## config.mk

```make
export PLATFORM = asap7
export DESIGN_NAME = unidade_busca
export DESIGN_NICKNAME = d
export VERILOG_FILES = /design/src/rtl/processador_pkg.sv /design/src/rtl/contador_programa.sv /design/src/rtl/unidade_busca.sv
export SDC_FILE = /design/constraint.sdc
export NUM_CORES = 1
export LEC_CHECK = 0
export ABC_AREA = 1
export BUFFER_PORTS_ARGS = -buffer_cell BUFx4_ASAP7_75t_R
export CAP_MARGIN = 40
export CELL_PAD_IN_SITES_DETAIL_PLACEMENT = 1
export CELL_PAD_IN_SITES_GLOBAL_PLACEMENT = 1
export CORE_MARGIN = 1
export CORE_UTILIZATION = 44
export CORNER = BC
export CTS_BUF_LIST = BUFx4_ASAP7_75t_R
export CTS_CLUSTER_DIAMETER = 5
export DETAILED_ROUTE_END_ITERATION = 7
export PLACE_DENSITY = 0.91
export SLEW_MARGIN = 5
export SYNTH_ARGS = -nofsm -noshare
export SYNTH_HDL_FRONTEND = slang
export SYNTH_HIERARCHICAL = 1
export SYNTH_MINIMUM_KEEP_SIZE = 0
export SYNTH_SLANG_ARGS = --single-unit
```

## constraint.sdc

```tcl
# times in ps, capacitances in fF
create_clock -name clk -period 245 [get_ports clk]
set_input_delay 12.25 -clock clk [delete_from_list [all_inputs] [get_ports clk]]
set_output_delay 12.25 -clock clk [all_outputs]
set_load 2 [all_outputs]
```

## src/rtl/processador_pkg.sv

```systemverilog
// Shared types and constants for the 8-bit processor pipeline.
package processador_pkg;

  localparam int unsigned INSTR_W  = 8;
  localparam int unsigned PC_W     = 8;
  localparam int unsigned OPCODE_W = 3;

  localparam logic [OPCODE_W-1:0] OP_HALT = 3'b111;

  // Fetch stage control states.
  typedef enum logic [2:0] {
    StIdle,
    StFetch,
    StDrain,
    StValid,
    StHalt
  } fetch_state_e;

endpackage

```

## src/rtl/contador_programa.sv

```systemverilog
// Program counter register: asynchronous reset, load and wrapping increment.
module contador_programa
  import processador_pkg::*;
#(
  parameter logic [PC_W-1:0] RESET_PC = 8'h00
) (
  input  logic            clk,
  input  logic            rst_n,
  input  logic            load,
  input  logic [PC_W-1:0] load_val,
  input  logic            inc,
  output logic [PC_W-1:0] pc
);

  logic [PC_W-1:0] pc_q;

  // Load has priority over increment; the increment wraps naturally at 8'hFF.
  always_ff @(posedge clk or negedge rst_n) begin
    if (!rst_n) begin
      pc_q <= RESET_PC;
    end else if (load) begin
      pc_q <= load_val;
    end else if (inc) begin
      pc_q <= pc_q + 8'd1;
    end
  end

  assign pc = pc_q;

endmodule

```

## src/rtl/unidade_busca.sv

```systemverilog
// Instruction fetch stage: PC ownership, req/ack fetch, instruction register,
// branch redirect with drain of in-flight requests, and halt.
module unidade_busca
  import processador_pkg::*;
#(
  parameter logic [PC_W-1:0]    RESET_PC   = 8'h00,
  parameter logic [INSTR_W-1:0] HALT_INSTR = {OP_HALT, 5'b00000}
) (
  input  logic                clk,
  input  logic                rst_n,
  output logic                mem_req,
  output logic [PC_W-1:0]     mem_addr,
  input  logic                mem_ack,
  input  logic [INSTR_W-1:0]  mem_rdata,
  input  logic                branch_en,
  input  logic [PC_W-1:0]     branch_target,
  input  logic                dec_ready,
  output logic                instr_valid,
  output logic [INSTR_W-1:0]  instr,
  output logic [OPCODE_W-1:0] opcode,
  output logic [1:0]          reg_sel,
  output logic [2:0]          imm3,
  output logic [PC_W-1:0]     pc,
  output logic                halted
);

  fetch_state_e       state_q;
  logic [INSTR_W-1:0] instr_q;
  logic [PC_W-1:0]    pending_q;
  logic               mem_req_q;
  logic               instr_valid_q;
  logic               halted_q;

  logic               pc_load;
  logic               pc_inc;
  logic [PC_W-1:0]    pc_load_val;
  logic [PC_W-1:0]    pc_cur;

  contador_programa #(
    .RESET_PC (RESET_PC)
  ) u_contador_programa (
    .clk      (clk),
    .rst_n    (rst_n),
    .load     (pc_load),
    .load_val (pc_load_val),
    .inc      (pc_inc),
    .pc       (pc_cur)
  );

  // PC update control; a branch during an outstanding request only moves the
  // PC once the request has been acknowledged, so mem_addr stays stable.
  always_comb begin
    pc_load     = 1'b0;
    pc_inc      = 1'b0;
    pc_load_val = branch_target;
    unique case (state_q)
      StIdle, StValid, StHalt: begin
        pc_load = branch_en;
      end
      StFetch: begin
        if (mem_ack && branch_en) begin
          pc_load = 1'b1;
        end else if (mem_ack) begin
          pc_inc = 1'b1;
        end
      end
      StDrain: begin
        if (mem_ack) begin
          pc_load = 1'b1;
          // A branch arriving with the ack is the most recent one.
          pc_load_val = branch_en ? branch_target : pending_q;
        end
      end
      default: ;
    endcase
  end

  // Fetch FSM with instruction/pending registers and registered outputs.
  always_ff @(posedge clk or negedge rst_n) begin
    if (!rst_n) begin
      state_q       <= StIdle;
      instr_q       <= '0;
      pending_q     <= '0;
      mem_req_q     <= 1'b0;
      instr_valid_q <= 1'b0;
      halted_q      <= 1'b0;
    end else begin
      unique case (state_q)
        StIdle: begin
          state_q   <= StFetch;
          mem_req_q <= 1'b1;
        end
        StFetch: begin
          if (branch_en && !mem_ack) begin
            pending_q <= branch_target;
            state_q   <= StDrain;
          end else if (mem_ack && !branch_en) begin
            instr_q       <= mem_rdata;
            state_q       <= StValid;
            mem_req_q     <= 1'b0;
            instr_valid_q <= 1'b1;
          end
          // Branch with ack: data dropped, stay in StFetch at the new PC.
        end
        StDrain: begin
          if (mem_ack) begin
            state_q <= StFetch;
          end else if (branch_en) begin
            pending_q <= branch_target;
          end
        end
        StValid: begin
          if (branch_en) begin
            state_q       <= StFetch;
            instr_valid_q <= 1'b0;
            mem_req_q     <= 1'b1;
          end else if (dec_ready) begin
            instr_valid_q <= 1'b0;
            if (instr_q == HALT_INSTR) begin
              state_q  <= StHalt;
              halted_q <= 1'b1;
            end else begin
              state_q   <= StFetch;
              mem_req_q <= 1'b1;
            end
          end
        end
        StHalt: begin
          if (branch_en) begin
            state_q   <= StFetch;
            halted_q  <= 1'b0;
            mem_req_q <= 1'b1;
          end
        end
        default: begin
          state_q       <= StIdle;
          mem_req_q     <= 1'b0;
          instr_valid_q <= 1'b0;
          halted_q      <= 1'b0;
        end
      endcase
    end
  end

  assign mem_req     = mem_req_q;
  assign mem_addr    = pc_cur;
  assign pc          = pc_cur;
  assign instr_valid = instr_valid_q;
  assign instr       = instr_q;
  assign opcode      = instr_q[7:5];
  assign reg_sel     = instr_q[4:3];
  assign imm3        = instr_q[2:0];
  assign halted      = halted_q;

endmodule

```

## asap7_excerpts/config.mk

```make
# From asap7/config.mk (excerpt)
# The design's config.mk overrides what is set with ?=.
export DONT_USE_CELLS          = *x1p*_ASAP7* *xp*_ASAP7*
export DONT_USE_CELLS          += SDF* ICG*
export IO_PLACER_H             ?= M4
export IO_PLACER_V             ?= M5
export MIN_ROUTING_LAYER       ?= M2
export MIN_CLK_ROUTING_LAYER   ?= M4
export MAX_ROUTING_LAYER       ?= M7
```

## asap7_excerpts/tech.lef

```lef
# From asap7/lef/asap7_tech_1x_201209.lef (excerpt)
LAYER M2
  TYPE ROUTING ;
  DIRECTION HORIZONTAL ;
  WIDTH 0.018 ;
  PITCH 0.045 0.036 ;
END M2
LAYER M3
  TYPE ROUTING ;
  DIRECTION VERTICAL ;
  PITCH 0.036 ;
  WIDTH 0.018 ;
END M3
LAYER M4
  TYPE ROUTING ;
  DIRECTION HORIZONTAL ;
  PITCH 0.048 ;
  WIDTH 0.024 ;
END M4
LAYER M5
  TYPE ROUTING ;
  DIRECTION VERTICAL ;
  PITCH 0.048 ;
  WIDTH 0.024 ;
END M5
LAYER M6
  TYPE ROUTING ;
  DIRECTION HORIZONTAL ;
  PITCH 0.064 ;
  WIDTH 0.032 ;
END M6
LAYER M7
  TYPE ROUTING ;
  DIRECTION VERTICAL ;
  PITCH 0.064 ;
  WIDTH 0.032 ;
  TYPE ROUTING ;
  DIRECTION VERTICAL ;
END M7
# From asap7/lef/asap7sc7p5t_28_R_1x_220121a.lef (excerpt)
SITE asap7sc7p5t
  CLASS CORE ;
  SIZE 0.054 BY 0.270 ;
END asap7sc7p5t
```

## asap7_excerpts/setRC.tcl

```tcl
# From asap7/setRC.tcl (excerpt)
# kohm/um and fF/um, for estimates until the routed wires are extracted.
set_layer_rc -layer M2 -resistance 4.62311E-02 -capacitance 1.84542E-01
set_layer_rc -layer M3 -resistance 3.63251E-02 -capacitance 1.53955E-01
set_layer_rc -layer M4 -resistance 2.03083E-02 -capacitance 1.89434E-01
set_layer_rc -layer M5 -resistance 1.93005E-02 -capacitance 1.71593E-01
set_layer_rc -layer M6 -resistance 1.18619E-02 -capacitance 1.76146E-01
set_layer_rc -layer M7 -resistance 1.25311E-02 -capacitance 1.47030E-01
set_wire_rc -signal -resistance 3.23151E-02 -capacitance 1.73323E-01
set_wire_rc -clock -resistance 5.13971E-02 -capacitance 1.44549E-01
```

## asap7_excerpts/cells.lib

```liberty
/* An excerpt, not the whole library; the values are those that the flow read. It holds, for a
   selection of cell families, the type with the most total area after synthesis of run 1. Some
   cells of the worst setup path after synthesis of run 1 are included. Delay tables are given for
   some arcs of that path, cut to the rows and columns near its slews and loads. Of an arc's
   conditions, only those that set its delay on the path are kept. The other tables are samples, cut
   to their first index points. All files have the units and conditions of the first. Other cells,
   attributes and tables are omitted. */
/* asap7/lib/NLDM/asap7sc7p5t_AO_RVT_FF_nldm_211120.lib.gz */
library (asap7sc7p5t_AO_RVT_FF_nldm_211120) {
  delay_model : table_lookup;
  capacitive_load_unit (1,ff);
  leakage_power_unit : "1pW";
  time_unit : "1ps";
  voltage_unit : "1V";
  nom_temperature : 0;
  nom_voltage : 0.77;
  operating_conditions (PVT_0P77V_0C) {
    process : 1;
    temperature : 0;
    voltage : 0.77;
  }
  lu_table_template (delay_template_7x7_x1) {
    variable_1 : input_net_transition;
    variable_2 : total_output_net_capacitance;
  }
  cell (AO21x1_ASAP7_75t_R) {
    area : 0.08748;
    pin (Y) {
      direction : output;
      function : "(A1 * A2) + (B)";
      timing () {
        related_pin : "A1";
        timing_sense : positive_unate;
        timing_type : combinational;
        cell_fall (delay_template_7x7_x1) {
          index_1 ("5, 10, 20");
          index_2 ("0.72, 1.44");
          values ( \
            "14.2571, 16.4411", \
            "15.7496, 17.9323", \
            "18.6259, 20.8265" \
          );
        }
      }
    }
    pin (A1) {
      direction : input;
      capacitance : 0.620008;
      rise_capacitance : 0.620008;
      fall_capacitance : 0.611597;
    }
    pin (A2) {
      direction : input;
      capacitance : 0.634173;
      rise_capacitance : 0.634173;
      fall_capacitance : 0.634001;
    }
    pin (B) {
      direction : input;
      capacitance : 0.634463;
      rise_capacitance : 0.626818;
      fall_capacitance : 0.634463;
    }
  }
}
/* asap7/lib/NLDM/asap7sc7p5t_INVBUF_RVT_FF_nldm_220122.lib.gz */
library (asap7sc7p5t_INVBUF_RVT_FF_nldm_211120) {
  lu_table_template (delay_template_7x7_x1) {
    variable_1 : input_net_transition;
    variable_2 : total_output_net_capacitance;
  }
  cell (INVx3_ASAP7_75t_R) {
    area : 0.0729;
    pin (Y) {
      direction : output;
      function : "!A";
      timing () {
        related_pin : "A";
        timing_sense : negative_unate;
        timing_type : combinational;
        cell_rise (delay_template_7x7_x1) {
          index_1 ("5, 10, 20");
          index_2 ("1.44, 2.88");
          values ( \
            "4.33433, 5.65107", \
            "5.52383, 7.24391", \
            "7.22276, 9.47072" \
          );
        }
      }
    }
    pin (A) {
      direction : input;
      capacitance : 1.95945;
      rise_capacitance : 1.95867;
      fall_capacitance : 1.95945;
    }
  }
}
/* asap7/lib/NLDM/asap7sc7p5t_OA_RVT_FF_nldm_211120.lib.gz */
library (asap7sc7p5t_OA_RVT_FF_nldm_211120) {
  lu_table_template (delay_template_7x7_x1) {
    variable_1 : input_net_transition;
    variable_2 : total_output_net_capacitance;
  }
  cell (OA21x2_ASAP7_75t_R) {
    area : 0.10206;
    pin (Y) {
      direction : output;
      function : "(A1 * B) + (A2 * B)";
      timing () {
        related_pin : "B";
        timing_sense : positive_unate;
        timing_type : combinational;
        when : "(A1 * !A2)";
        cell_rise (delay_template_7x7_x1) {
          index_1 ("10, 20");
          index_2 ("1.44, 2.88");
          values ( \
            "17.1387, 19.688", \
            "18.9316, 21.4773" \
          );
        }
      }
    }
    pin (A1) {
      direction : input;
      capacitance : 0.618357;
      rise_capacitance : 0.61012;
      fall_capacitance : 0.618357;
    }
    pin (A2) {
      direction : input;
      capacitance : 0.64849;
      rise_capacitance : 0.64849;
      fall_capacitance : 0.648421;
    }
    pin (B) {
      direction : input;
      capacitance : 0.636321;
      rise_capacitance : 0.636321;
      fall_capacitance : 0.629252;
    }
  }
  cell (OAI21x1_ASAP7_75t_R) {
    area : 0.11664;
    leakage_power () {
      value : 91.5746;
    }
    pin (Y) {
      direction : output;
      function : "(!A1 * !A2) + (!B)";
    }
    pin (A1) {
      direction : input;
      capacitance : 1.23921;
      rise_capacitance : 1.23921;
      fall_capacitance : 1.22492;
    }
    pin (A2) {
      direction : input;
      capacitance : 1.07892;
      rise_capacitance : 1.07761;
      fall_capacitance : 1.07892;
    }
    pin (B) {
      direction : input;
      capacitance : 1.37889;
      rise_capacitance : 1.37827;
      fall_capacitance : 1.37889;
    }
  }
}
/* asap7/lib/NLDM/asap7sc7p5t_SIMPLE_RVT_FF_nldm_211120.lib.gz */
library (asap7sc7p5t_SIMPLE_RVT_FF_nldm_250407) {
  lu_table_template (delay_template_7x7) {
    variable_1 : input_net_transition;
    variable_2 : total_output_net_capacitance;
  }
  cell (NAND2x1_ASAP7_75t_R) {
    area : 0.08748;
    cell_leakage_power : 73.0228;
    leakage_power () {
      value : 73.0228;
    }
    pin (Y) {
      direction : output;
      function : "(!A) + (!B)";
      timing () {
        related_pin : "B";
        timing_sense : negative_unate;
        timing_type : combinational;
        cell_rise (delay_template_7x7) {
          index_1 ("10, 20");
          index_2 ("2.88, 5.76");
          values ( \
            "13.8902, 21.6295", \
            "17.2648, 25.0184" \
          );
        }
      }
    }
    pin (A) {
      direction : input;
      capacitance : 1.07898;
      rise_capacitance : 1.07898;
      fall_capacitance : 1.04531;
    }
    pin (B) {
      direction : input;
      capacitance : 1.08055;
      rise_capacitance : 1.07894;
      fall_capacitance : 1.08055;
    }
  }
  cell (NOR2x1_ASAP7_75t_R) {
    area : 0.08748;
    cell_leakage_power : 45.8729;
    leakage_power () {
      value : 45.8729;
    }
    pin (Y) {
      direction : output;
      function : "(!A * !B)";
    }
    pin (A) {
      direction : input;
      capacitance : 1.08944;
      rise_capacitance : 1.05275;
      fall_capacitance : 1.08944;
    }
    pin (B) {
      direction : input;
      capacitance : 1.10419;
      rise_capacitance : 1.10419;
      fall_capacitance : 1.10223;
    }
  }
}
/* asap7/lib/NLDM/asap7sc7p5t_SEQ_RVT_FF_nldm_220123.lib */
library (asap7sc7p5t_SEQ_RVT_FF_nldm_220123) {
  lu_table_template (delay_template_7x7) {
    variable_1 : input_net_transition;
    variable_2 : total_output_net_capacitance;
  }
  power_lut_template (passive_power_template_7x1) {
    variable_1 : input_transition_time;
  }
  cell (DFFASRHQNx1_ASAP7_75t_R) {
    area : 0.37908;
    leakage_power () {
      value : 190.671;
    }
    pin (QN) {
      direction : output;
      function : "IQN";
      timing () {
        related_pin : "CLK";
        timing_sense : non_unate;
        timing_type : rising_edge;
        cell_rise (delay_template_7x7) {
          index_1 ("5, 10, 20");
          index_2 ("5.76, 11.52");
          values ( \
            "55.9834, 72.4464", \
            "57.5094, 74.0094", \
            "60.2201, 76.7139" \
          );
        }
      }
    }
    pin (CLK) {
      direction : input;
      capacitance : 0.503152;
      rise_capacitance : 0.503152;
      fall_capacitance : 0.502958;
      internal_power () {
        when : "(!D * !RESETN * !SETN * !QN)";
        rise_power (passive_power_template_7x1) {
          index_1 ("5, 10, 20");
          values ( \
            "0.3345, 0.32966, 0.324972" \
          );
        }
      }
    }
    pin (D) {
      direction : input;
      capacitance : 0.623429;
      rise_capacitance : 0.623429;
      fall_capacitance : 0.620511;
    }
    pin (RESETN) {
      direction : input;
      capacitance : 0.802909;
      rise_capacitance : 0.802909;
      fall_capacitance : 0.800303;
    }
    pin (SETN) {
      direction : input;
      capacitance : 1.16446;
      rise_capacitance : 1.16211;
      fall_capacitance : 1.16446;
    }
    ff (IQN,IQNN) {
      clear : "!SETN";
      clocked_on : "CLK";
      next_state : "!D";
      preset : "!RESETN";
    }
  }
}
```

Word level (Yosys, flattened, before mapping)
Cells that the tools add are included.
{ "word_totals": {"ff_bits": 30, "wordCells": 84} }
{ "classes": {"addsub": 1, "n_eq_ne": 17, "n_mux": 38, "bitwise_logic": 4, "reduce_logical": 17} }
{ "ops": {"columns": ["operator", "count"], "rows": [
  ["$mux W8", 7],
  ["$mux W3", 7],
  ["$mux W1", 18],
  ["$ne A2 B2 Y1 const B", 9],
  ["$pmux W8 S2", 1],
  ["$pmux W3 S5", 1],
  ["$ne A3 B3 Y1 const B", 3],
  ["$pmux W1 S3", 3],
  ["$reduce_or A3 Y1", 3],
  ["$add A8 B1 Y8 const B", 1],
  ["$eq A8 B8 Y1 const B", 1],
  ["$reduce_and A4 Y1", 2],
  ["$eq A3 B2 Y1 const B", 2],
  ["$reduce_and A3 Y1", 2],
  ["$reduce_and A6 Y1", 1],
  ["$pmux W1 S5", 1],
  ["$reduce_and A5 Y1", 1],
  ["$not A1 Y1", 4],
  ["$reduce_bool A2 Y1", 2],
  ["$eq A3 B1 Y1 const B", 1],
  ["$eq A3 B3 Y1 const B", 1],
  ["$logic_and A1 B1 Y1", 3],
  ["$logic_not A3 Y1", 1],
  ["$logic_not A1 Y1", 2]
]} }

Depth between registers and ports, before layout
Gate-level depths: netlist of run 1.
{ "logic_depth": {"ltp_word": 5, "ltp_mapped": 10, "mapped_depth_nobuf": 9} }

Cells and area by module
Netlist of run 1, hierarchy kept.
{ "by_module_without_submodules": {"columns": ["mod", "instances", "cells_per_inst", "area_each_um2", "seq_area_each_um2"], "rows": [
  ["unidade_busca", 1, 212, 25.719, 8.340],
  ["contador_programa", 1, 59, 8.384, 3.033]
]} }

Least setup slack after synthesis of run 1
OpenSTA, ideal clock, no wires.
{ "synth_timing": {"path_type": "reg-to-reg", "from": "register state_q[1]", "to": "register u_contador_programa.pc_q[5] (netlist: u_contador_programa/pc[5])", "setup_time_ps": 14.6, "t_arrival_ps": 219.1, "setup_slack_ps": 11.2, "stages_incl_launch_ff": 11, "path_buffers": 1, "period_less_slack_ps": 233.8, "path_cell_list": "DFFASRHQNx1 > NOR2x1 > NAND2x1 > NAND2x1 > AO21x1 > AO21x1 > BUFx6f > INVx3 > AND2x4 > OA21x2 > AO21x2"} }
{ "synth_via": {"elab_chain_len": 4} }
{ "synth_rtl": {"columns": ["element", "line_no", "source"], "rows": [
  ["start, declared", "unidade_busca.sv:27", "fetch_state_e state_q;"],
  ["start signal, assigned", "unidade_busca.sv:81", "state_q <= StIdle;"],
  ["start signal, assigned", "unidade_busca.sv:90", "state_q <= StFetch;"],
  ["start signal, assigned", "unidade_busca.sv:96", "state_q <= StDrain;"],
  ["$eq A3 B3 Y1, or another cell as far along", "unidade_busca.sv:56", "unique case (state_q)"],
  ["$reduce_or A3 Y1", "unidade_busca.sv:56", null],
  ["$pmux W1 S3 (*)", "unidade_busca.sv:56", null],
  ["via pc_load", "unidade_busca.sv:34", "logic pc_load;"],
  ["$mux W8 or $reduce_bool A2 Y1 (tied branches)", null, null],
  ["end signal, assigned", "contador_programa.sv:22", "pc_q <= load_val;"],
  ["end signal, assigned", "contador_programa.sv:24", "pc_q <= pc_q + 8'd1;"],
  ["end, declared", "contador_programa.sv:15", "logic [PC_W-1:0] pc_q;"]
]} }
The timed path passes the listed nets; every way through them passes the cells marked *.
A chain may end at the register's enable or synchronous reset.

Worst setup path after layout of run 1
{ "layout_timing": {"from": "register state_q[2]", "to": "register u_contador_programa.pc_q[5] (netlist: u_contador_programa/pc[5])"} }
The elaborated chain is that of the path after synthesis.

Use of the excerpt's cells after synthesis of run 1
{ "synth_cell_usage": {"columns": ["lib_cell", "count", "total_area_um2"], "rows": [
  ["DFFASRHQNx1", 30, 11.372],
  ["OAI21x1", 28, 3.266],
  ["NAND2x1", 36, 3.149],
  ["NOR2x1", 24, 2.100],
  ["AO21x1", 23, 2.012],
  ["OA21x2", 18, 1.837],
  ["INVx3", 2, 0.146],
  ["types not in the excerpt (22)", 110, 10.221],
  ["total", 271, 34.103]
]} }

Cell delays on the worst setup path before layout of run 1
OpenSTA, ideal clock, no wires.
{ "synth_launch": {"path_type": "reg-to-reg", "launch_clock_arrival_ps": 0.0} }
{ "synth_arcs": {"columns": ["lib_cell", "pins", "edge_in_out", "in_slew_ps", "fanout", "load_fF", "cell_delay_ps", "out_arrival_ps"], "rows": [
  ["DFFASRHQNx1", "CLK to QN", "rise to rise", 0.0, 5, 7.62, 59.8, 59.8],
  ["NOR2x1", "A to Y", "rise to fall", 54.3, 1, 1.08, 17.0, 76.8],
  ["NAND2x1", "B to Y", "fall to rise", 19.0, 5, 5.21, 23.2, 100.0],
  ["NAND2x1", "B to Y", "rise to fall", 36.5, 2, 1.99, 13.7, 113.7],
  ["AO21x1", "B to Y", "fall to fall", 18.2, 1, 0.61, 17.5, 131.2],
  ["AO21x1", "A1 to Y", "fall to fall", 6.9, 1, 1.33, 16.7, 147.9],
  ["BUFx6f", "A to Y", "fall to fall", 10.6, 10, 9.13, 16.8, 164.7],
  ["INVx3", "A to Y", "fall to rise", 11.2, 2, 2.23, 6.7, 171.4],
  ["AND2x4", "A to Y", "rise to rise", 7.8, 8, 6.31, 17.6, 189.0],
  ["OA21x2", "B to Y", "rise to rise", 13.5, 1, 0.62, 16.3, 205.3],
  ["AO21x2", "A1 to Y", "rise to rise", 6.6, 1, 0.62, 13.8, 219.1]
]} }
{ "synth_path_end": {"t_arrival_ps": 219.1, "t_required_ps": 230.4, "setup_slack_ps": 11.2} }

==> results of run 1 <==
## cell usage in the layout (no fill, tap or decap), types with 6 or more instances in the layout
master / synthesis / final
NOR3x1: 6 / 6
TIEHIx1: 2 / 30
AOI21x1: 7 / 7
BUFx4: 0 / 61
NOR2x1: 24 / 24
INVx1: 36 / 36
BUFx2: 20 / 11
OA21x2: 18 / 18
BUFx3: 0 / 8
DFFASRHQNx1: 30 / 30
NAND2x1: 36 / 36
OAI21x1: 28 / 28
AO21x1: 23 / 23
## cell families (layout without fill, tap and decap cells)
family | count (synthesis) | count (layout) | share of synthesized area [%]
compound gates | 87 | 87 | 27.5
xor+xnor | 3 | 3 | 1.45
buf+inv | 67 | 124 | 12.0
flops | 30 | 30 | 33.3
other cells | 2 | 30 | 0.257
simple gates | 82 | 82 | 25.5
## layout make-up
type	instances	area, um2
fill	585	32.6
multi-input combinational	172	18.6
sequential	30	11.4
timing repair buffer	74	7.12
inverter	42	1.98
tap	64	1.87
tie	30	1.31
clock buffer	6	0.612
clock inverter	2	0.117
## routing by layer
| metal | wire length [um] | up-vias |
|---|---|---|
| M1 | - | 983 |
| M2 | 242 | 1336 |
| M3 | 353 | 123 |
| M4 | 57 | 34 |
| M5 | 27 | 0 |
| M6 | 0 | 0 |
| M7 | 0 | - |
## worst min-delay path, stage by stage
cell and delay (ps):
BUFx2 10, BUFx4 17, AO21x1 14
## power by group through the flow
stage	Clock, mW	Sequential, mW	Combinational (mW)
5_1_grt	0.132	0.414	0.921
3_3_place_gp	0	0.410	0.861
6_report	0.127	0.407	0.876
3_5_place_dp	0	0.413	0.876
2_1_floorplan	0	0.404	0.665
4_1_cts	0.127	0.408	0.882
## metrics by stage
step	hold slack, ps	std cells	util [%]
global placement	22.7	401	54.8
detailed placement	23.4	401	54.8
finish	0.794	420	56.8
global route	0.312	420	56.8
CTS	0.721	420	56.8
floorplan	-4.65	299	-
## final timing paths
kind	end	slack [ps]
max	u_contador_programa/pc[5]	19
min	instr[1]	0.8
max reg2reg	u_contador_programa/pc[5]	19
min reg2reg	pending_q[2]	38
max in group asynchronous	pending_q[6]	209
min in group asynchronous	instr[0]	13
## state kept, by name (all words and copies together), names as in the netlist
signal,count
pending_q,8
u_contador_programa/pc,8
halted,1
instr_valid,1
instr,8
state_q,3
mem_req,1
==> impl_metrics.csv, run 1 <==
group,metric,value,unit
routing,wl_per_cell,1.62,um
critical_path,criticalPathCategory,"reg2reg",
clocking,cts_buffers,5,
clocking,ctsHoldBuffers,11,
routing,via_per_inst,5.90,
synthesis,synth_flop_cell,"DFFASRHQNx1",
power,total_power,1.41,mW
timing,fin_crit,226,ps
placement,gp_congestion,0.537,
finish,num_antenna_cells,0,
hold_path,hold_depth,3,
routing,drc,0,
placement,port_buffers,55,
critical_path,end_kind,"flop",
placement,place_area,41.4,um2
power,p_leak,21.4,nW
hold_path,worstHoldStart,"mem_rdata[1]",
critical_path,ff2ff_path_depth,8,
synthesis,synth_area,34.1,um2
clocking,cts_resized,0,
power,pwr-share-seq,28.9,%
clocking,cts_tree,"built",
critical_path,cp_data_arrival_time,254,ps
timing,finalSetupViolCount,0,
critical_path,critPathBufInv,2,
critical_path,startpoint_type,"flop",
timing,finalHoldViolCount,0,
die,start_util,45.1,%
synthesis,ys_types,29,
clocking,htree_levels,2,
synthesis,synth_common_cells,"36 x INVx1, 36 x NAND2x1, 30 x DFFASRHQNx1",
die,io_pins,56,
synthesis,synth_top_cell_area_share,33.3,%
critical_path,crit_required,273,ps
die,dieWidth,10.8,um
power,power_frac_comb,62.1,%
clocking,clock_path_buffers,2,
clocking,cts.sinks,30,
routing,vias,2476,
die,die_area,117,um2
global_routing,grtUsagem2,16.0,%
synthesis,ys_seq_area_share,33.3,%
timing,finClkSkew,2.00,ps
finish,design_area,42.9,um2
synthesis,ys_ff_latch,30,
timing,fin_tns_setup,0,ps
critical_path,cp_num_cells,8,
synthesis,synth_top_cell_by_area,"DFFASRHQNx1",
power,power.switching,622,uW
critical_path,cp-startpoint,"state_q[2]",
hold_path,hold_class,"in2reg",
placement,post-place-ws,21.2,ps
run,maxCapViolCount,0,
timing,max_freq,4.42,GHz
routing,drt_iter0_markers,44,
critical_path,r2r-start,"state_q[2]",
clocking,cts.clk_slew.worst_paths,15,ps
routing,wirelength,680,um
clocking,cts-root-buf,"BUFx4",
global_routing,gr-total-overflow,0,
synthesis,avgSynthCellArea,0.126,um2
synthesis,syn-instance-count,271,
global_routing,grt_pass1_vias,2475,
die,row_count,32,
critical_path,crit_path_cell_trace,"NAND3x2 -> INVx1 -> AO21x1 -> AO21x1 -> INVx3 -> AND2x4 -> OA21x2 -> AO21x2",
critical_path,crit_top_cell,"AO21x1",
die,die_h,10.8,um
power,power_density,32800,nW/um2
global_routing,grt_max_degree,31,
timing,period_share,92.4,%
global_routing,track_usage,7.61,%
critical_path,cp_max_fo,8,
critical_path,critPathSlowestCell,"DFFASRHQNx1",
die,core,75.6,um2
synthesis,synth_area_leaders,"DFFASRHQNx1 33%, OAI21x1 9.6%, NAND2x1 9.2%, NOR2x1 6.2%, AO21x1 5.9%",
power,p_int,789,uW
critical_path,cpPeakStageDelay,66,ps
finish,layout.nets,376,
timing,slew_headroom,67.8,%
timing,tightest_slew,103,ps
critical_path,crit_family,"compound AO/OA/AOI/OAI gates",
power,clkPwrFrac,9.0,%
routing,ant_nets,0,
finish,layout-drive-gt1-share,34.8,%
finish,syn_to_final_growth,25.9,%
power,peakVddDrop,6.33,mV
clocking,postCtsSetupRepairBufs,0,
global_routing,grt_busiest_layer,"M3",
timing,finalWorstSetupSlack,18.7,ps
synthesis,ys_warn_count,33,
run_status,outcome,"finished, final reports clean",
global_routing,grt_util_m4,2.39,%
power,netSwitchingFraction,44.1,%
clocking,worstSkewPairLatency,40,ps
global_routing,grt_pass1_wl,1140,um
timing,slew_viol_final,0,
routing,firstDrtPassIters,2,
global_routing,grt_use_m3,16.2,%
placement,hpwl,538,um
timing,rsz0062_at_grt,"no",
synthesis,async_flop_share,100,%
No activity file was read; power rests on OpenSTA's default activity.
==> inputs of run 2 (changes only) <==
--- a/config.mk
+++ b/config.mk
@@ -9,13 +9,14 @@
 export BUFFER_PORTS_ARGS = -buffer_cell BUFx4_ASAP7_75t_R
 export CAP_MARGIN = 40
 export CELL_PAD_IN_SITES_DETAIL_PLACEMENT = 1
-export CELL_PAD_IN_SITES_GLOBAL_PLACEMENT = 1
-export CORE_MARGIN = 1
-export CORE_UTILIZATION = 44
+export CELL_PAD_IN_SITES_GLOBAL_PLACEMENT = 2
+export CORE_MARGIN = 1.5
+export CORE_UTILIZATION = 36
 export CORNER = BC
 export CTS_BUF_LIST = BUFx4_ASAP7_75t_R
 export CTS_CLUSTER_DIAMETER = 5
 export DETAILED_ROUTE_END_ITERATION = 7
+export GPL_TIMING_DRIVEN = 0
 export PLACE_DENSITY = 0.91
 export SLEW_MARGIN = 5
 export SYNTH_ARGS = -nofsm -noshare
==> run 2 against run 1 <==
  * Combinational power grew 7.5%
  * Cell count grew 7.6%
  * Highest routed layer unchanged
  * Largest cell class unchanged
  * Worst hold slack gained 0.19 ps
==> impl_metrics.csv, run 2 (synthesis gave the netlist of run 1 again) <==
group,metric,value,unit
routing,wl_per_cell,1.61,um
timing,rsz0062_at_grt,"no",
critical_path,crit_required,273,ps
die,io_pins,56,
routing,drt_iter0_markers,24,
power,netSwitchingFraction,43.6,%
placement,gp_congestion,0.508,
hold_path,hold_class,"in2reg",
global_routing,gr-total-overflow,0,
finish,num_antenna_cells,0,
timing,tightest_slew,102,ps
clocking,cts-root-buf,"BUFx4",
placement,place_area,42.9,um2
timing,slew_headroom,68.1,%
clocking,cts.sinks,30,
clocking,clock_path_buffers,2,
finish,syn_to_final_growth,32.6,%
finish,mostFrequentLayoutCells,"59 x BUFx4, 38 x BUFx2, 36 x INVx1, 36 x NAND2x1",
critical_path,startpoint_type,"flop",
run_status,outcome,"finished, final reports clean",
finish,layout.nets,402,
critical_path,criticalPathCategory,"reg2reg",
global_routing,grt_pass1_vias,2532,
timing,max_freq,4.25,GHz
clocking,htree_levels,2,
timing,finalWorstSetupSlack,9.43,ps
power,p_leak,22.8,nW
finish,design_area,45.2,um2
timing,finClkSkew,2.69,ps
die,die_h,12.7,um
timing,period_share,96.1,%
global_routing,track_usage,5.67,%
timing,finalHoldViolCount,0,
clocking,worstSkewPairLatency,41,ps
timing,fin_crit,236,ps
global_routing,grt_pass1_wl,1230,um
critical_path,cp_data_arrival_time,264,ps
critical_path,crit_path_cell_trace,"BUFx3 -> NOR2x1 -> NAND2x1 -> NAND2x1 -> AO21x1 -> AO21x1 -> BUFx6f -> INVx3 -> AND2x4 -> OA21x2 -> AO21x2",
global_routing,grt_max_degree,31,
placement,port_buffers,54,
timing,fin_hold_ws,0.985,ps
timing,fin_tns_setup,0,ps
routing,wirelength,726,um
routing,m3_length,349,um
power,clkPwrFrac,8.5,%
power,power_density,32400,nW/um2
routing,firstDrtPassIters,2,
finish,final_common_cell,"BUFx4",
die,die_area,162,um2
power,power_frac_comb,64.3,%
run,maxCapViolCount,0,
die,dieWidth,12.7,um
timing,finalSetupViolCount,0,
power,total_power,1.46,mW
critical_path,cpPeakStageDelay,45,ps
power,peakVddDrop,6.86,mV
critical_path,critPathSlowestCell,"DFFASRHQNx1",
clocking,cts_buffers,5,
routing,drc,0,
routing,m2Wirelength,299,um
power,p_int,826,uW
die,start_util,37.1,%
clocking,cts.clk_slew.worst_paths,17,ps
clocking,cts_tree,"built",
routing,vias,2507,
power,power.switching,638,uW
critical_path,end_kind,"flop",
die,core,91.9,um2
placement,post-place-ws,-2.95,ps
routing,ant_nets,0,
critical_path,cp_max_fo,10,
power,pwr-share-seq,27.2,%
routing,via_per_inst,5.55,
critical_path,r2r-start,"state_q[1]",
finish,layout-drive-gt1-share,39.5,%
placement,hpwl,580,um
critical_path,cp-startpoint,"state_q[1]",
hold_path,worstHoldStart,"mem_rdata[2]",
die,row_count,35,
timing,slew_viol_final,0,
routing,dr_wl_m4,39,um
[run 2: cell types whose count changed in the layout (fill, tap and decap cells not counted), sizes merged]
cell,previous run,this run
INV,44,45
BUF,80,105
[run 2: final cells by class]
type                            count  area [um2]
Sequential cell                    30        11.4
Tie cell                           30        1.31
Timing Repair Buffer               75        7.09
Fill cell                         678        46.6
Tap cell                           70        2.04
Multi-Input combinational cell    172        18.6
Buffer                             25        2.10
Clock inverter                      3       0.190
Clock buffer                        5       0.510
Inverter                           42        1.98
[run 2: power by group through the flow]
| stage | registers [mW] | logic [mW] | clock network, mW |
|---|---|---|---|
| finish | 0.398 | 0.942 | 0.124 |
| global route | 0.405 | 0.992 | 0.132 |
| global placement | 0.412 | 0.913 | 0 |
| detailed placement | 0.414 | 0.922 | 0 |
| CTS | 0.401 | 0.947 | 0.127 |
| floorplan | 0.404 | 0.665 | 0 |
[run 2: metal layers]
layer	up-vias	track usage (%)	part of all wire, %
M1	1035	-	-
M2	1331	12.3	41
M3	99	11.5	48
M4	42	1.63	5.4
M5	0	2.20	5.2
M6	0	0	0
M7	-	0	0
[run 2: metrics by stage]
stage | util [%] | std cells
detailed placement | 46.7 | 423
global route | 49.2 | 452
CTS | 49.1 | 451
global placement | 46.7 | 423
floorplan | - | 299
finish | 49.2 | 452
[run 2: worst paths after layout]
kind | to | cells past startpoint | slack (ps)
setup / recovery | u_contador_programa/pc[5] | 11 | 9
hold / removal | instr[2] | 3 | 1
setup reg to reg | u_contador_programa/pc[5] | 11 | 9
hold reg to reg | pending_q[0] | 1 | 38
max in group asynchronous | pending_q[7] | 3 | 209
min in group asynchronous | instr[4] | 3 | 13
[run 2: timing repair]
| item | in CTS | in global routing |
|---|---|---|
| setup endpoints to repair | 1 | 1 |
| pin swaps | 0 | 1 |
| gates cloned | 0 | 0 |
| setup buffers | 2 | 1 |
| endpoints found under the hold margin | 41 | 0 |
| resized for setup | 0 | 1 |
| hold buffers | 18 | 0 |
[run 2: critical path, delay by kind of cell, from the launching register on]
kind / cells / cell delay (ps)
AO/OA/AOI/OAI: 4 / 66
AND/OR/NAND/NOR: 4 / 67
flip-flops: 1 / 45
buffers and inverters: 3 / 43
==> inputs of run 3 (changes only) <==
--- a/config.mk
+++ b/config.mk
@@ -10,6 +10,7 @@
 export CAP_MARGIN = 40
 export CELL_PAD_IN_SITES_DETAIL_PLACEMENT = 1
 export CELL_PAD_IN_SITES_GLOBAL_PLACEMENT = 2
+export CORE_ASPECT_RATIO = 1.75
 export CORE_MARGIN = 1.5
 export CORE_UTILIZATION = 36
 export CORNER = BC
==> run 3 against run 2 <==
  * First-iteration DRC count increased by 58%
  * Sequential cell count unchanged
  * Combinational power increased by 1%
  * Die area increased by 1.4%
  * Count of clock-buffer cells in the layout increased by 1
  * Utilization increased by 0.39 points
  * Wire length increased by 2.6%
  * Sequential power about the same
==> impl_metrics.csv, run 3 (synthesis gave the netlist of run 1 again) <==
group,metric,value,unit
run_status,outcome,"finished, final reports clean",
finish,layout.nets,405,
clocking,worstSkewPairLatency,41,ps
finish,layout-drive-gt1-share,40.0,%
finish,fin_util,49.6,%
clocking,cts_tree,"built",
critical_path,startpoint_type,"flop",
critical_path,critPathBufInv,2,
finish,seqCellArea,11.4,um2
timing,rsz0062_at_grt,"no",
power,clkPwrFrac,8.6,%
critical_path,crit_path_cell_trace,"NAND3x2 -> NOR2x2 -> AO21x1 -> BUFx6f -> INVx3 -> AND2x4 -> OA21x2 -> AO21x2",
critical_path,criticalPathCategory,"reg2reg",
routing,firstDrtPassIters,5,
die,row_count,47,
routing,drc,0,
timing,tightest_slew,104,ps
timing,finalSetupViolCount,0,
clocking,cts.clk_slew.worst_paths,15,ps
timing,finalWorstSetupSlack,6.60,ps
timing,finClkSkew,2.23,ps
placement,hpwl,612,um
clocking,clock_path_buffers,2,
clocking,cts.sinks,30,
hold_path,worstHoldStart,"branch_target[5]",
routing,drt_iter0_markers,38,
timing,finalHoldViolCount,0,
critical_path,critPathSlowestCell,"DFFASRHQNx1",
timing,fin_tns_setup,0,ps
critical_path,cpPeakStageDelay,59,ps
power,p_leak,23.1,nW
finish,syn_to_final_growth,35.6,%
finish,multi_input_area,18.6,um2
hold_path,hold_class,"in2reg",
finish,design_area,46.2,um2
critical_path,cp_max_fo,10,
placement,post-place-ws,-8.12,ps
routing,via_per_inst,5.33,
critical_path,end_kind,"flop",
routing,vias,2555,
clocking,htree_levels,2,
die,start_util,36.6,%
die,dieWidth,10.4,um
timing,period_share,97.3,%
finish,mostFrequentLayoutCells,"60 x BUFx4, 40 x BUFx2, 36 x INVx1, 36 x NAND2x1",
power,power_frac_comb,64.4,%
timing,max_freq,4.19,GHz
power,pwr-share-seq,27.0,%
routing,wl_per_cell,1.56,um
power,peakVddDrop,4.97,mV
global_routing,grt_pass1_wl,1190,um
global_routing,grt_pass1_vias,2598,
power,power.switching,637,uW
finish,fill_cells,679,
die,core,93.2,um2
critical_path,r2r-start,"state_q[0]",
placement,place_area,43.6,um2
routing,ant_nets,0,
timing,fin_hold_ws,3.62,ps
clocking,cts-root-buf,"BUFx4",
placement,port_buffers,54,
global_routing,track_usage,5.68,%
critical_path,crit_required,273,ps
timing,slew_viol_final,0,
critical_path,crit_family,"simple AND/OR/NAND/NOR gates",
critical_path,cp-startpoint,"state_q[0]",
timing,slew_headroom,67.4,%
finish,num_antenna_cells,0,
timing,fin_crit,238,ps
power,netSwitchingFraction,43.0,%
power,power_density,32000,nW/um2
critical_path,cp_data_arrival_time,266,ps
global_routing,gr-total-overflow,0,
power,p_int,844,uW
clocking,cts_buffers,5,
finish,final_common_cell,"BUFx4",
die,io_pins,56,
placement,gp_congestion,0.516,
routing,wirelength,745,um
global_routing,grt_max_degree,31,
run,maxCapViolCount,0,
die,die_area,164,um2
die,die_h,15.9,um
==> run 3: cell types whose count changed in the layout (fill, tap and decap cells not counted) <==
| cell | change |
|---|---|
| INVx3 | -1 |
| BUFx2 | +2 |
| BUFx4 | +1 |
| BUFx6f | +1 |
==> run 3: layout make-up <==
type                       instances  share of cell area, %
clock buffer                       6                   1.32
timing repair buffer              78                   16.0
tap                               94                   5.93
multi-input combinational        172                   40.3
tie                               30                   2.84
sequential                        30                   24.6
buffer                            25                   4.54
inverter                          42                   4.29
clock inverter                     2                  0.252
==> run 3: path summary, 6_finish.rpt <==
kind | endpoint | slack [ps] | cells after the start
worst max-delay path | u_contador_programa/pc[5] | 7 | 8
worst min-delay path | pending_q[5] | 4 | 5
worst max register to register | u_contador_programa/pc[5] | 7 | 8
worst min register to register | pending_q[3] | 38 | 1
max in group asynchronous | u_contador_programa/pc[5] | 209 | 3
min in group asynchronous | instr[1] | 14 | 3
==> run 3: through the flow <==
step / power, mW / std cells
global route: 1.54 / 479
global placement: 1.32 / 447
floorplan: 1.07 / 299
CTS: 1.48 / 472
finish: 1.48 / 479
detailed placement: 1.34 / 447
==> run 3: power groups by stage <==
stage	Combinational [mW]	Sequential (mW)	Clock [mW]
3_3_place_gp	0.913	0.411	0
3_5_place_dp	0.923	0.413	0
4_1_cts	0.948	0.400	0.131
6_report	0.954	0.399	0.127
5_1_grt	1.00	0.406	0.137
2_1_floorplan	0.665	0.404	0
==> run 3: tightest hold or removal path, stage by stage <==
cell and delay, ps:
BUFx4 17, NAND2x1 9, OAI21x1 6, NAND2x1 7
OAI21x1 5
==> run 3: per-layer routing <==
layer	vias up	GRT usage, %	wire length [um]
M1	1041	-	-
M2	1386	9.14	244
M3	87	14.2	429
M4	41	1.18	23
M5	0	2.62	47
M6	0	0	0
M7	-	0	0
==> run 3: what timing repair did <==
action | in CTS | in global routing
endpoints found under the hold margin | 41 | 4
gates resized for setup | 1 | 0
hold buffers | 16 | 4
pin swaps | 0 | 1
setup endpoints to repair | 1 | 1
setup buffers | 1 | 3
